===== config.mk =====
export PLATFORM = ihp-sg13g2
export DESIGN_NAME = uart_tx_arbiter
export DESIGN_NICKNAME = d
export VERILOG_FILES = /design/src/rtl/uart_pkg.sv /design/src/rtl/rr_pick.sv /design/src/rtl/uart_tx_arbiter.sv
export SDC_FILE = /design/constraint.sdc
export NUM_CORES = 1
export LEC_CHECK = 0
export BUFFER_PORTS_ARGS = -buffer_cell sg13g2_buf_2
export CAP_MARGIN = 20
export CORE_UTILIZATION = 49
export CTS_CLUSTER_DIAMETER = 150
export DETAILED_ROUTE_END_ITERATION = 7
export PLACE_DENSITY_LB_ADDON = 0.3
export SKIP_LAST_GASP = 1
export SLEW_MARGIN = 0
export SYNTH_ARGS = -nofsm -noshare
export SYNTH_HDL_FRONTEND = slang
export SYNTH_SLANG_ARGS = --single-unit

===== constraint.sdc =====
create_clock -name Clk -period 1.4 [get_ports Clk]
set_clock_uncertainty 0.1 [all_clocks]
set_input_delay 0.07 -clock Clk [delete_from_list [all_inputs] [get_ports Clk]]
set_output_delay 0.07 -clock Clk [all_outputs]
set_load 0.005 [all_outputs]

===== src/rtl/uart_pkg.sv =====
// Shared types and constants for the UART transmit arbiter.
// Holds the arbiter state encoding and the default data-word width.
package uart_pkg;

  localparam int DEFAULT_DATA_BITS = 8;
  localparam int MIN_CNT_BITS      = 4;

  typedef enum logic [1:0] {
    IDLE  = 2'd0,
    START = 2'd1,
    BUSY  = 2'd2
  } arb_state_t;

  // The start counter must reach timeout-1 and is never narrower than four bits.
  function automatic int cntWidth(input int timeout);
    int w;
    w = $clog2(timeout);
    return (w > MIN_CNT_BITS) ? w : MIN_CNT_BITS;
  endfunction

endpackage


===== src/rtl/rr_pick.sv =====
// Combinational round-robin picker: returns the first asserted request
// at or after the pointer, wrapping modulo NUM_REQ.
module rr_pick #(
  parameter int NUM_REQ = 4,
  parameter int IDX_W   = $clog2(NUM_REQ)
) (
  input  logic [NUM_REQ-1:0] i_req,
  input  logic [IDX_W-1:0]   i_ptr,
  output logic               o_valid,
  output logic [IDX_W-1:0]   o_idx
);

  logic [IDX_W-1:0] w_cand;

  // Scan from the farthest offset down to the pointer so the nearest hit is written last.
  always_comb begin
    o_valid = 1'b0;
    o_idx   = '0;
    w_cand  = '0;
    for (int k = NUM_REQ - 1; k >= 0; k--) begin
      w_cand = IDX_W'((int'(i_ptr) + k) % NUM_REQ);
      if (i_req[w_cand]) begin
        o_valid = 1'b1;
        o_idx   = w_cand;
      end
    end
  end

endmodule


===== src/rtl/uart_tx_arbiter.sv =====
// Round-robin arbiter sharing one UART transmitter among NUM_REQ requesters,
// with a start handshake timeout when the transmitter never goes busy.
module uart_tx_arbiter
  import uart_pkg::*;
#(
  parameter int NUM_REQ       = 4,
  parameter int DATA_BITS     = DEFAULT_DATA_BITS,
  parameter int START_TIMEOUT = 16
) (
  input  logic                         Clk,
  input  logic                         Rst,
  input  logic [NUM_REQ-1:0]           Req,
  input  logic [NUM_REQ*DATA_BITS-1:0] Req_Data,
  input  logic                         CTS,
  input  logic                         Tx_Busy,
  output logic [DATA_BITS-1:0]         Tx_Data,
  output logic                         Transmit_Start,
  output logic [NUM_REQ-1:0]           Grant,
  output logic [NUM_REQ-1:0]           Done,
  output logic [$clog2(NUM_REQ)-1:0]   Cur_Id,
  output logic                         Arb_Busy,
  output logic                         Start_Timeout
);

  localparam int ID_W  = $clog2(NUM_REQ);
  localparam int CNT_W = cntWidth(START_TIMEOUT);
  localparam logic [CNT_W-1:0] CNT_LAST = CNT_W'(START_TIMEOUT - 1);

  arb_state_t r_state;
  arb_state_t w_nextState;

  logic [ID_W-1:0]      r_ptr;
  logic [CNT_W-1:0]     r_cnt;
  logic [DATA_BITS-1:0] r_txData;
  logic [ID_W-1:0]      r_curId;
  logic [NUM_REQ-1:0]   r_grant;
  logic [NUM_REQ-1:0]   r_done;
  logic                 r_timeout;

  logic                 w_pickValid;
  logic [ID_W-1:0]      w_pickIdx;
  logic [ID_W-1:0]      w_ptrNext;
  logic                 w_grantFire;
  logic                 w_frameDone;
  logic                 w_timeoutFire;

  rr_pick #(
    .NUM_REQ (NUM_REQ),
    .IDX_W   (ID_W)
  ) u_pick (
    .i_req   (Req),
    .i_ptr   (r_ptr),
    .o_valid (w_pickValid),
    .o_idx   (w_pickIdx)
  );

  assign w_ptrNext = (w_pickIdx == ID_W'(NUM_REQ - 1)) ? '0 : w_pickIdx + ID_W'(1);

  always_ff @(posedge Clk or negedge Rst) begin
    if (!Rst) r_state <= IDLE;
    else      r_state <= w_nextState;
  end

  // Tx_Busy takes priority over the timeout so a late-but-valid start still proceeds.
  always_comb begin
    w_nextState   = r_state;
    w_grantFire   = 1'b0;
    w_frameDone   = 1'b0;
    w_timeoutFire = 1'b0;
    case (r_state)
      IDLE: begin
        if (w_pickValid && CTS && !Tx_Busy) begin
          w_nextState = START;
          w_grantFire = 1'b1;
        end
      end
      START: begin
        if (Tx_Busy) begin
          w_nextState = BUSY;
        end else if (r_cnt == CNT_LAST) begin
          w_nextState   = IDLE;
          w_timeoutFire = 1'b1;
        end
      end
      BUSY: begin
        if (!Tx_Busy) begin
          w_nextState = IDLE;
          w_frameDone = 1'b1;
        end
      end
      default: w_nextState = IDLE;
    endcase
  end

  always_ff @(posedge Clk or negedge Rst) begin
    if (!Rst) begin
      r_ptr     <= '0;
      r_cnt     <= '0;
      r_txData  <= '0;
      r_curId   <= '0;
      r_grant   <= '0;
      r_done    <= '0;
      r_timeout <= 1'b0;
    end else begin
      r_grant   <= '0;
      r_done    <= '0;
      r_timeout <= w_timeoutFire;
      if (r_state == START) r_cnt <= r_cnt + CNT_W'(1);
      else                  r_cnt <= '0;
      if (w_grantFire) begin
        r_txData <= Req_Data[w_pickIdx*DATA_BITS +: DATA_BITS];
        r_curId  <= w_pickIdx;
        r_grant  <= NUM_REQ'(1) << w_pickIdx;
        r_ptr    <= w_ptrNext;
      end
      if (w_frameDone) r_done <= NUM_REQ'(1) << r_curId;
    end
  end

  assign Tx_Data        = r_txData;
  assign Cur_Id         = r_curId;
  assign Grant          = r_grant;
  assign Done           = r_done;
  assign Start_Timeout  = r_timeout;
  assign Transmit_Start = (r_state == START);
  assign Arb_Busy       = (r_state != IDLE);

endmodule

==> results of run 1 <==
==> power breakdown <==
group          switching (W)  internal (W)  total (W)
registers          0.0000994       0.00132    0.00142
logic               0.000253      0.000373   0.000626
clock network       0.000155      0.000134   0.000289
total               0.000508       0.00182    0.00233
==> logic make-up (layout without fill, tap and decap cells) <==
kind of cell	Yosys count	after routing	share of synthesized area (%)
AO/OA/AOI/OAI	18	18	7.96
XOR/XNOR	4	4	2.41
buffers and inverters	10	86	3.91
flip-flops	27	27	54.9
multiplexers	17	17	12.8
AND/OR/NAND/NOR	51	51	18.1
==> cell usage in the layout, fill, tap and decap left out <==
| cell | synthesis | layout |
|---|---|---|
| o21ai_1 | 3 | 3 |
| nor4_1 | 2 | 2 |
| or2_1 | 1 | 1 |
| nand3_1 | 2 | 2 |
| xnor2_1 | 2 | 2 |
| and3_1 | 1 | 1 |
| nor3_1 | 2 | 2 |
| nand4_1 | 1 | 1 |
| a21o_1 | 1 | 1 |
| and2_1 | 3 | 3 |
| nand2b_1 | 4 | 4 |
| or4_1 | 1 | 1 |
| xor2_1 | 2 | 2 |
| a221oi_1 | 2 | 2 |
| buf_2 | 3 | 62 |
| inv_1 | 4 | 5 |
| nand3b_1 | 1 | 1 |
| nor2_2 | 1 | 1 |
| buf_4 | 1 | 6 |
| nand2_1 | 21 | 21 |
| dlygate4sd3_1 | 0 | 2 |
| buf_8 | 1 | 1 |
| a22oi_1 | 8 | 8 |
| nor2_1 | 9 | 9 |
| dfrbpq_1 | 27 | 25 |
| dfrbpq_2 | 0 | 2 |
| buf_1 | 1 | 10 |
| mux2_1 | 17 | 17 |
| nor2b_2 | 2 | 2 |
| a21oi_1 | 4 | 4 |
==> metrics by stage <==
stage	setup slack, ns	power (W)	area, um^2	setup TNS, ns
2_1_floorplan	0.176	0.00178	2410	0
3_3_place_gp	0.0992	0.00203	3010	0
3_5_place_dp	0.0145	0.00205	3010	0
4_1_cts	0.0117	0.00234	3120	0
5_1_grt	-0.00788	0.00244	3130	-0.00788
6_report	0.0377	0.00233	3130	0
==> cell type report <==
class / count / area, um^2 / share of cell area (%)
clock inverters: 1 / 5.44 / 0.174
inverters: 4 / 21.8 / 0.696
repair buffers: 76 / 706 / 22.6
clock buffers: 5 / 72.6 / 2.32
multi-input cells: 90 / 994 / 31.8
flip-flops and latches: 27 / 1330 / 42.4
==> metal layers <==
| metal | global-route usage [%] | vias up |
|---|---|---|
| Metal5 | 0 | - |
| Metal4 | 0 | 0 |
| Metal3 | 9.38 | 11 |
| Metal2 | 16.0 | 494 |
| Metal1 | - | 614 |
==> registers in the layout, indices dropped and copies added (netlist names) <==
name and count:
Done 4, Grant 4, Tx_Data 8, Start_Timeout 1, r_cnt 4, Cur_Id 2, r_ptr 2, r_state 2
==> path summary, 6_finish.rpt <==
check | from | to | slack [ns] | depth (start not counted)
worst max-delay path | r_ptr[1]$_DFFE_PN0P_ | Tx_Data[7]$_DFFE_PN0P_ | 0.04 | 7
worst min-delay path | Req_Data[23] | Tx_Data[7]$_DFFE_PN0P_ | 0.05 | 4
worst max register to register | r_ptr[1]$_DFFE_PN0P_ | Tx_Data[7]$_DFFE_PN0P_ | 0.04 | 7
worst min register to register | Cur_Id[0]$_DFFE_PN0P_ | Done[2]$_DFF_PN0_ | 0.22 | 1
max in group asynchronous | Rst | Grant[0]$_DFF_PN0_ | 0.57 | 3
min in group asynchronous | Rst | Tx_Data[7]$_DFFE_PN0P_ | 0.34 | 2
==> worst reg2reg max path, stage delays in order, from the launching register on <==
cell      delay (ns)
dfrbpq_2        0.22
nor2b_2         0.10
a221oi_1        0.18
buf_4           0.17
buf_2           0.15
mux2_1          0.18
a22oi_1         0.08
nand2_1         0.07
==> timing repair <==
item,CTS,global route
setup endpoints to repair,0,8
hold endpoints to repair,4,0
hold buffers,2,0
resized for setup,0,3
==> impl_metrics.tcl, run 1 <==
set metrics [dict create \
    synth_top_area_share_pct 54.9 \
    diodes 0 \
    metal4_length_um 53 \
    max_freq_ghz 0.734 \
    grt_usage_pct 6.13 \
    critPathArrivalTime_ns 1.34 \
    synth_top_cell_by_area "dfrbpq_1" \
    fin_cells 203 \
    critPathLaunchType "register" \
    first_pass_iters 4 \
    worstPathMaxFanout 8 \
    status "finished clean" \
    cap_violations 0 \
    grt_setup_unrepaired "true" \
    via_per_inst 5.51 \
    finalMaxSlewViolations 0 \
    synth_seq_cells 27 \
    gr-total-overflow 0 \
    pin_count 61 \
    path_buf_inv 2 \
    synth_area_um2 2410 \
    drc 0 \
    clock_sinks 27 \
    cpLargestDelayFamily "buffers and inverters" \
    crit_path_max_incr_delay_ns 0.22 \
    maxSlewHeadroom_pct 90.3 \
    post-route-period-util_pct 97.3 \
    grt_max_degree 9 \
    drv_fanout 0 \
    hold_slack_ns 0.0502 \
    wl_per_cell_um 24.1 \
    required_ns 1.38 \
    syn_inst 127 \
    antenna_found_initial 0 \
    area_delta_synth_final_pct 29.6 \
    ys.warnings.count 1 \
    die_h_um 105 \
    cts_made_buffers 5 \
    synth_common_cells "dfrbpq_1, nand2_1, mux2_1" \
    ir_drop_mv 4.35 \
    fp.dieW_um 105 \
    worst_pin_slew_ns 0.242 \
    final.fill_count 216 \
    clkSlewWorstSetupHoldPaths_ns 0.05 \
    seq_area_frac_synth_pct 54.9 \
    clockBufferDepth 2 \
    dr_wl_metal3_mm 2.13 \
    critPathSlowestCell "dfrbpq_2" \
    drt-initial-drc-count 59 \
    grt_pass1_wl_mm 7.34 \
    leakage_nw 124 \
    critPathKind "register to register" \
    top_layer "Metal4" \
    final_core_util_pct 66.0 \
    hold_class "primary input to register" \
    synth_area_leaders "dfrbpq_1, mux2_1, nand2_1" \
    drt-total-wl_mm 4.89 \
    root_buffer "buf_4" \
    crit_chain "nor2b_2, a221oi_1, buf_4, buf_2, mux2_1, a22oi_1, nand2_1" \
    drt-metal2-wl_mm 2.70 \
    post-dp-hpwl_mm 3.97 \
    die-area_um2 11100 \
    num_vias 1119 \
    ys.flop_type "dfrbpq_1" \
    grt_pass1_vias 1150 \
    drtAntennaViolNets 0 \
    drive_gt1_share_pct 36.5 \
    core_region_area_um2 4740 \
    synth_cell_types 28 \
    final_nets 244 \
    htree_levels 2 \
    power_density_nw_per_um2 746 \
    cts_setup_buffers 0 \
    layout_min_cycle_time_ns 1.36 \
    portBuffers 60 \
    synthesis.nets 167 \
    avgSynthCellArea_um2 19.0 \
    rows 18 \
    gp_congestion 0.574 \
    hold_violations 0 \
    yosysMostFrequentCell "dfrbpq_1" \
    clkLatencyLatePin_ns 0.19 \
    cp-end-kind "register" \
    initial_utilization_pct 50.9 \
    setup_viol 0 \
    cts_tree "done" \
    numPlacedInstances 195 \
    nWellTaps 0 \
]
Note: power is estimated with default switching activity, not from simulation.
==> inputs of run 2 (changes only) <==
--- a/config.mk
+++ b/config.mk
@@ -5,9 +5,10 @@
 export SDC_FILE = /design/constraint.sdc
 export NUM_CORES = 1
 export LEC_CHECK = 0
+export ABC_AREA = 1
 export BUFFER_PORTS_ARGS = -buffer_cell sg13g2_buf_2
 export CAP_MARGIN = 20
-export CORE_UTILIZATION = 49
+export CORE_UTILIZATION = 51
 export CTS_CLUSTER_DIAMETER = 150
 export DETAILED_ROUTE_END_ITERATION = 7
 export PLACE_DENSITY_LB_ADDON = 0.3
==> run 2 against run 1 <==
Net effect: largest power group is now combinational logic; cell area grew 23%; the flow now finishes with violations (setup timing); combinational power grew to 3.2 times the previous value; critical endpoint is now Tx_Data[4]$_DFFE_PN0P_; worst hold slack barely moved; sequential cell count unchanged; fmax shrank 4.6%; critical path depth grew 9.
==> impl_metrics.tcl, run 2 <==
set metrics [dict create \
    grt_max_degree 9 \
    ir_drop_mv 11.4 \
    required_ns 1.38 \
    crit_path_max_incr_delay_ns 0.23 \
    cp-end-kind "register" \
    drive_gt1_share_pct 41.9 \
    fin_ws_ns -0.0275 \
    synth_area_um2 2850 \
    critPathArrivalTime_ns 1.41 \
    finalSetupTns_ns -0.0983 \
    layout_commonest_cell "buf_2" \
    drt-initial-drc-count 61 \
    num_vias 1507 \
    power_density_nw_per_um2 971 \
    crit_chain "buf_8, inv_8, nor2_2, buf_1, nor3_1, nor2_1, nand2_1, nand2_1, nand2_2, inv_4, nor2_2, buf_8, nand2_1, nand3_1, nor2b_1, nor2_1" \
    yosysMostFrequentCell "nor2_1" \
    post-route-period-util_pct 102 \
    die-area_um2 12000 \
    rows 19 \
    cts_tree "done" \
    hold_slack_ns 0.0498 \
    layout_common_cells "buf_2, nor2_1, dfrbpq_1" \
    r2r_start "r_ptr[0]$_DFFE_PN0P_" \
    portBuffers 60 \
    synth_xor_area_share_pct 1.02 \
    grt_setup_unrepaired "true" \
    gp_congestion 0.611 \
    setup_viol 7 \
    ys.flop_type "dfrbpq_1" \
    hold_violations 0 \
    avgSynthCellArea_um2 14.4 \
    layout_min_cycle_time_ns 1.43 \
    synth_seq_cells 27 \
    status "complete, but fails checks" \
    largest_reg_flops 8 \
    critical_path.most_common_cell "nand2_1" \
    critPathKind "register to register" \
    synth-simple-area-share_pct 40.3 \
    final_nets 339 \
    synth_cell_types 26 \
    synthesis.nets 238 \
    synth_mux_area_share_pct 0 \
    die_h_um 110 \
    grt_pass1_wl_mm 9.66 \
    worst_pin_slew_ns 0.238 \
    grt_pass1_vias 1685 \
    drc 0 \
    leakage_nw 120 \
    cts_made_buffers 5 \
    grt_usage_pct 6.99 \
    synth_compound_area_share_pct 3.82 \
    synth_comb_area_leader "simple AND/OR/NAND/NOR gates" \
    drt-total-wl_mm 5.90 \
    critPathSlowestCell "dfrbpq_2" \
    hold_class "primary input to register" \
    maxSlewHeadroom_pct 90.5 \
    synth_common_cells "nor2_1, nand2_1, dfrbpq_1" \
    area_delta_synth_final_pct 34.7 \
    fp.dieW_um 110 \
    core_region_area_um2 5340 \
    post-dp-hpwl_mm 4.73 \
    antenna_found_initial 0 \
    max_freq_ghz 0.701 \
    gr-total-overflow 0 \
    clockBufferDepth 2 \
    pin_count 61 \
    cap_violations 0 \
    clock_sinks 27 \
    seq_area_frac_synth_pct 46.4 \
    worstPathMaxFanout 7 \
    final_core_util_pct 71.8 \
    drtAntennaViolNets 0 \
    diodes 0 \
    initial_utilization_pct 53.3 \
    path_buf_inv 5 \
    violations "setup timing" \
    synth_top_area_share_pct 46.4 \
    clkSlewWorstSetupHoldPaths_ns 0.05 \
    critPathLaunchType "register" \
    via_per_inst 5.06 \
    clkLatencyLatePin_ns 0.19 \
    htree_levels 2 \
    cpLargestDelayFamily "simple AND/OR/NAND/NOR gates" \
    hold_path_startpoint "Req_Data[2]" \
    cp-startpoint "r_ptr[0]$_DFFE_PN0P_" \
    dp_slack_ns -0.0338 \
    finalMaxSlewViolations 0 \
    synth_top_cell_by_area "dfrbpq_1" \
    drv_fanout 0 \
    root_buffer "buf_4" \
    synth_area_leaders "dfrbpq_1, nand3_1, nor2_1" \
    nWellTaps 0 \
    syn_inst 198 \
    wl_per_cell_um 19.8 \
    first_pass_iters 4 \
    ys.warnings.count 1 \
]
## run 2: changes by cell type after synthesis, moves of 11 or more
cell / before / now
nand3_1: 2 / 25
inv_1: 4 / 16
nand2_2: 0 / 13
nor2_2: 1 / 12
mux2_1: 17 / 0
nor2_1: 9 / 31
## run 2: logic make-up (layout without fill, tap and decap cells)
| logic type | after synthesis | after routing |
|---|---|---|
| and+or+nand+nor | 131 | 131 |
| DFF | 27 | 27 |
| buffers and inverters | 26 | 126 |
| AOI/OAI and AO/OA | 12 | 12 |
| xor gates and xnor gates | 2 | 2 |
## run 2: where the power goes
| group | internal, W | switching (W) | total (W) |
|---|---|---|---|
| registers | 0.00135 | 0.0000876 | 0.00143 |
| logic | 0.000955 | 0.00105 | 0.00201 |
| clock network | 0.000134 | 0.000151 | 0.000285 |
## run 2: path summary, 6_finish.rpt
path | end | cells after the start | slack (ns)
min in group asynchronous | Done[0]$_DFF_PN0_ | 2 | 0.34
min reg2reg | r_cnt[0]$_DFF_PN0_ | 1 | 0.17
max reg2reg | Tx_Data[4]$_DFFE_PN0P_ | 16 | -0.03
max | Tx_Data[4]$_DFFE_PN0P_ | 16 | -0.03
min | Tx_Data[2]$_DFFE_PN0P_ | 5 | 0.05
max in group asynchronous | Grant[1]$_DFF_PN0_ | 3 | 0.55
## run 2: repair_timing
item                                    in CTS  in global routing
hold buffers                                 2                  0
hold endpoints to repair                     5                  0
pin swaps                                    6                  5
gates resized for setup                     11                 15
endpoints found under the setup margin       8                 16
setup buffers                                7                  7
## run 2: area by class of cell
| type | count | area, um^2 |
|---|---|---|
| fill | 268 | 1510 |
| multi-input combinational | 145 | 1330 |
| sequential | 27 | 1320 |
| timing repair buffer | 100 | 973 |
| inverter | 20 | 131 |
| clock buffer | 5 | 72.6 |
| clock inverter | 1 | 5.44 |
## run 2: worst reg2reg max path, stage by stage, from the launching register on
cell and delay, ns:
dfrbpq_2 0.23, buf_8 0.09, inv_8 0.03, nor2_2 0.06, buf_1 0.08, nor3_1 0.03
nor2_1 0.07, nand2_1 0.06, nand2_1 0.04, nand2_2 0.11, inv_4 0.07, nor2_2 0.05
buf_8 0.08, nand2_1 0.03, nand3_1 0.09, nor2b_1 0.07, nor2_1 0.04
## run 2: layer usage
layer | wire, um | track usage, % | share of wire, % | vias up
Metal5 | 0 | 0 | 0 | -
Metal4 | 100 | 0 | 1.7 | 0
Metal3 | 2760 | 12.0 | 47 | 20
Metal2 | 3040 | 16.5 | 52 | 636
Metal1 | - | - | - | 851
## run 2: metrics by stage
step           power, W  std cells  instance area (um^2)
2_1_floorplan   0.00264        198                  2850
6_report        0.00372        298                  3840
3_5_place_dp    0.00304        276                  3470
3_3_place_gp    0.00302        276                  3470
4_1_cts         0.00348        291                  3700
5_1_grt         0.00401        298                  3840
==> inputs of run 3 (changes only) <==
--- a/config.mk
+++ b/config.mk
@@ -8,12 +8,12 @@
 export ABC_AREA = 1
 export BUFFER_PORTS_ARGS = -buffer_cell sg13g2_buf_2
 export CAP_MARGIN = 20
-export CORE_UTILIZATION = 51
+export CORE_UTILIZATION = 52
 export CTS_CLUSTER_DIAMETER = 150
 export DETAILED_ROUTE_END_ITERATION = 7
 export PLACE_DENSITY_LB_ADDON = 0.3
-export SKIP_LAST_GASP = 1
 export SLEW_MARGIN = 0
 export SYNTH_ARGS = -nofsm -noshare
 export SYNTH_HDL_FRONTEND = slang
+export SYNTH_HIERARCHICAL = 1
 export SYNTH_SLANG_ARGS = --single-unit
==> run 3 against run 2 <==
Net effect: the flow still finishes with violations (setup timing); sequential power hardly changed; die area increased by 1.9%; setup slack better by 0.016 ns; cell area up 0.43%; largest cell class unchanged; largest power group unchanged.
==> impl_metrics.tcl, run 3 <==
set metrics [dict create \
    status "complete, but fails checks" \
    violations "setup timing" \
    layout_commonest_cell "buf_2" \
    antenna_found_initial 0 \
    rows 19 \
    drt-total-wl_mm 5.98 \
    ys.flop_type "dfrbpq_1" \
    grt_setup_unrepaired "true" \
    required_ns 1.38 \
    path_buf_inv 4 \
    multi_input_area_um2 1430 \
    synth_seq_cells 27 \
    first_pass_iters 4 \
    critPathArrivalTime_ns 1.39 \
    post-dp-hpwl_mm 4.66 \
    cts_made_buffers 5 \
    yosysMostFrequentCell "nand2_1" \
    final.fill_count 260 \
    synth_top_cell_by_area "dfrbpq_1" \
    drtAntennaViolNets 0 \
    critPathKind "register to register" \
    design_area_um2 3850 \
    gr-total-overflow 0 \
    synth_cell_types 24 \
    crit_path_max_incr_delay_ns 0.20 \
    core_region_area_um2 5410 \
    layout_min_cycle_time_ns 1.41 \
    synth_top_area_share_pct 44.3 \
    cp-end-kind "register" \
    synth_area_um2 2980 \
    critPathSlowestCell "dfrbpq_2" \
    dr_wl_metal3_mm 2.66 \
    root_buffer "buf_4" \
    clock_sinks 27 \
    pin_count 61 \
    ir_drop_mv 17.1 \
    drt-metal2-wl_mm 3.21 \
    layout_common_cells "buf_2, nand2_2, nand3_1" \
    die_h_um 111 \
    critPathLaunchType "register" \
    critical_path.most_common_cell "nand2_2" \
    drive_gt1_share_pct 52.3 \
    synth_common_cells "nand2_1, nor2_1, dfrbpq_1, nand3_1" \
    grt_pass1_vias 1543 \
    grt_pass1_wl_mm 8.97 \
    finalMaxSlewViolations 0 \
    final_core_util_pct 71.2 \
    max_freq_ghz 0.708 \
    gp_congestion 0.573 \
    num_vias 1522 \
    setup_viol 5 \
    clkSlewWorstSetupHoldPaths_ns 0.05 \
    final_nets 320 \
    initial_utilization_pct 55.1 \
    synth_area_leaders "dfrbpq_1, nand2_1, nor2_1" \
    clockBufferDepth 2 \
    ys.warnings.count 4 \
    seq_area_frac_synth_pct 44.3 \
    maxSlewHeadroom_pct 91.6 \
    clkLatencyLatePin_ns 0.19 \
    syn_inst 199 \
    fp.dieW_um 111 \
    portBuffers 60 \
    synthesis.nets 239 \
    die-area_um2 12300 \
    cts_tree "done" \
    cap_violations 0 \
    place_area_um2 3550 \
    fin_ws_ns -0.0119 \
    via_per_inst 5.46 \
    cpLargestDelayFamily "simple AND/OR/NAND/NOR gates" \
    diodes 0 \
    hold_class "primary input to asynchronous set/reset pin" \
    power_density_nw_per_um2 1040 \
    hold_slack_ns 0.0313 \
    drt-initial-drc-count 87 \
    drv_fanout 0 \
    grt_usage_pct 6.46 \
    post-route-period-util_pct 101 \
    nWellTaps 0 \
    worst_pin_slew_ns 0.211 \
    leakage_nw 128 \
    wl_per_cell_um 21.4 \
    hold_violations 0 \
    drc 0 \
    avgSynthCellArea_um2 15.0 \
    htree_levels 2 \
    crit_chain "buf_8, inv_4, nand2_1, nand2_2, nand2_2, nand2_2, nand2_2, nand3_1, nand2_2, buf_8, buf_8, nand3_1, nand2_1, nor2_2, a21oi_2" \
    seqCellArea_um2 1330 \
    worstPathMaxFanout 8 \
    grt_max_degree 9 \
    area_delta_synth_final_pct 29.1 \
    metal4_length_um 115 \
    largest_reg_flops 8 \
]
-- run 3: final cells by class --
cell class                 instances  area share [%]
clock buffer                       5            1.88
clock inverter                     1           0.141
inverter                          15            3.06
multi-input combinational        147            37.1
sequential                        27            34.4
timing repair buffer              84            23.4
-- run 3: cells by family (layout without fill, tap and decap cells) --
group / Yosys count / after routing / share of synthesized area, %
AND/OR/NAND/NOR: 129 / 129 / 36.9
flip-flops: 27 / 27 / 44.3
buffers and inverters: 25 / 105 / 11.9
XOR/XNOR: 2 / 2 / 0.973
AO/OA/AOI/OAI: 16 / 16 / 5.96
-- run 3: worst paths after layout --
path	slack, ns	to	cells past startpoint	start
min	0.03	Tx_Data[7]$_DFFE_PN0P_	1	Rst
max	-0.01	Tx_Data[6]$_DFFE_PN0P_	15	r_ptr[0]$_DFFE_PN0P_
max in group asynchronous	0.88	Grant[0]$_DFF_PN0_	2	Rst
min reg2reg	0.17	r_cnt[0]$_DFF_PN0_	1	r_cnt[0]$_DFF_PN0_
min in group Clk	0.05	Tx_Data[3]$_DFFE_PN0P_	5	Req_Data[3]
max reg2reg	-0.01	Tx_Data[6]$_DFFE_PN0P_	15	r_ptr[0]$_DFFE_PN0P_
-- run 3: metrics by stage --
step                      setup slack, ns  TNS [ns]  power [W]  instances
after global routing               -0.101    -0.959    0.00428        279
after CTS                        -0.00411  -0.00922    0.00352        278
final                             -0.0119   -0.0266    0.00402        279
after floorplan                    0.0893         0    0.00278        199
after detailed placement          -0.0447   -0.0506    0.00321        271
after global placement            0.00904         0    0.00319        271
-- run 3: layer usage --
metal / vias to the layer above / GRT usage (%) / share of wire, %
Metal5: - / 0 / 0
Metal4: 0 / 0 / 1.9
Metal2: 674 / 15.9 / 54
Metal1: 819 / - / -
Metal3: 29 / 10.6 / 44
-- run 3: repair_timing --
action	in CTS	in global routing
pin swaps	1	13
resized for setup	3	42
setup endpoints to repair	6	14
endpoints found under the hold margin	2	0
setup buffers	0	1
gates cloned	0	0
hold buffers	1	0
-- run 3: power breakdown --
| group | internal (W) | switching (W) | total (W) |
|---|---|---|---|
| Combinational | 0.00111 | 0.00118 | 0.00229 |
| Sequential | 0.00135 | 0.0000901 | 0.00144 |
| Clock | 0.000134 | 0.000155 | 0.000289 |
| Total | 0.00259 | 0.00142 | 0.00402 |
-- run 3: worst register-to-register path: cells and delay by family (launching register included) --
family	cells	stage delay (ns)
compound gates	1	0.05
simple gates	10	0.63
buf+inv	4	0.32
flops	1	0.20
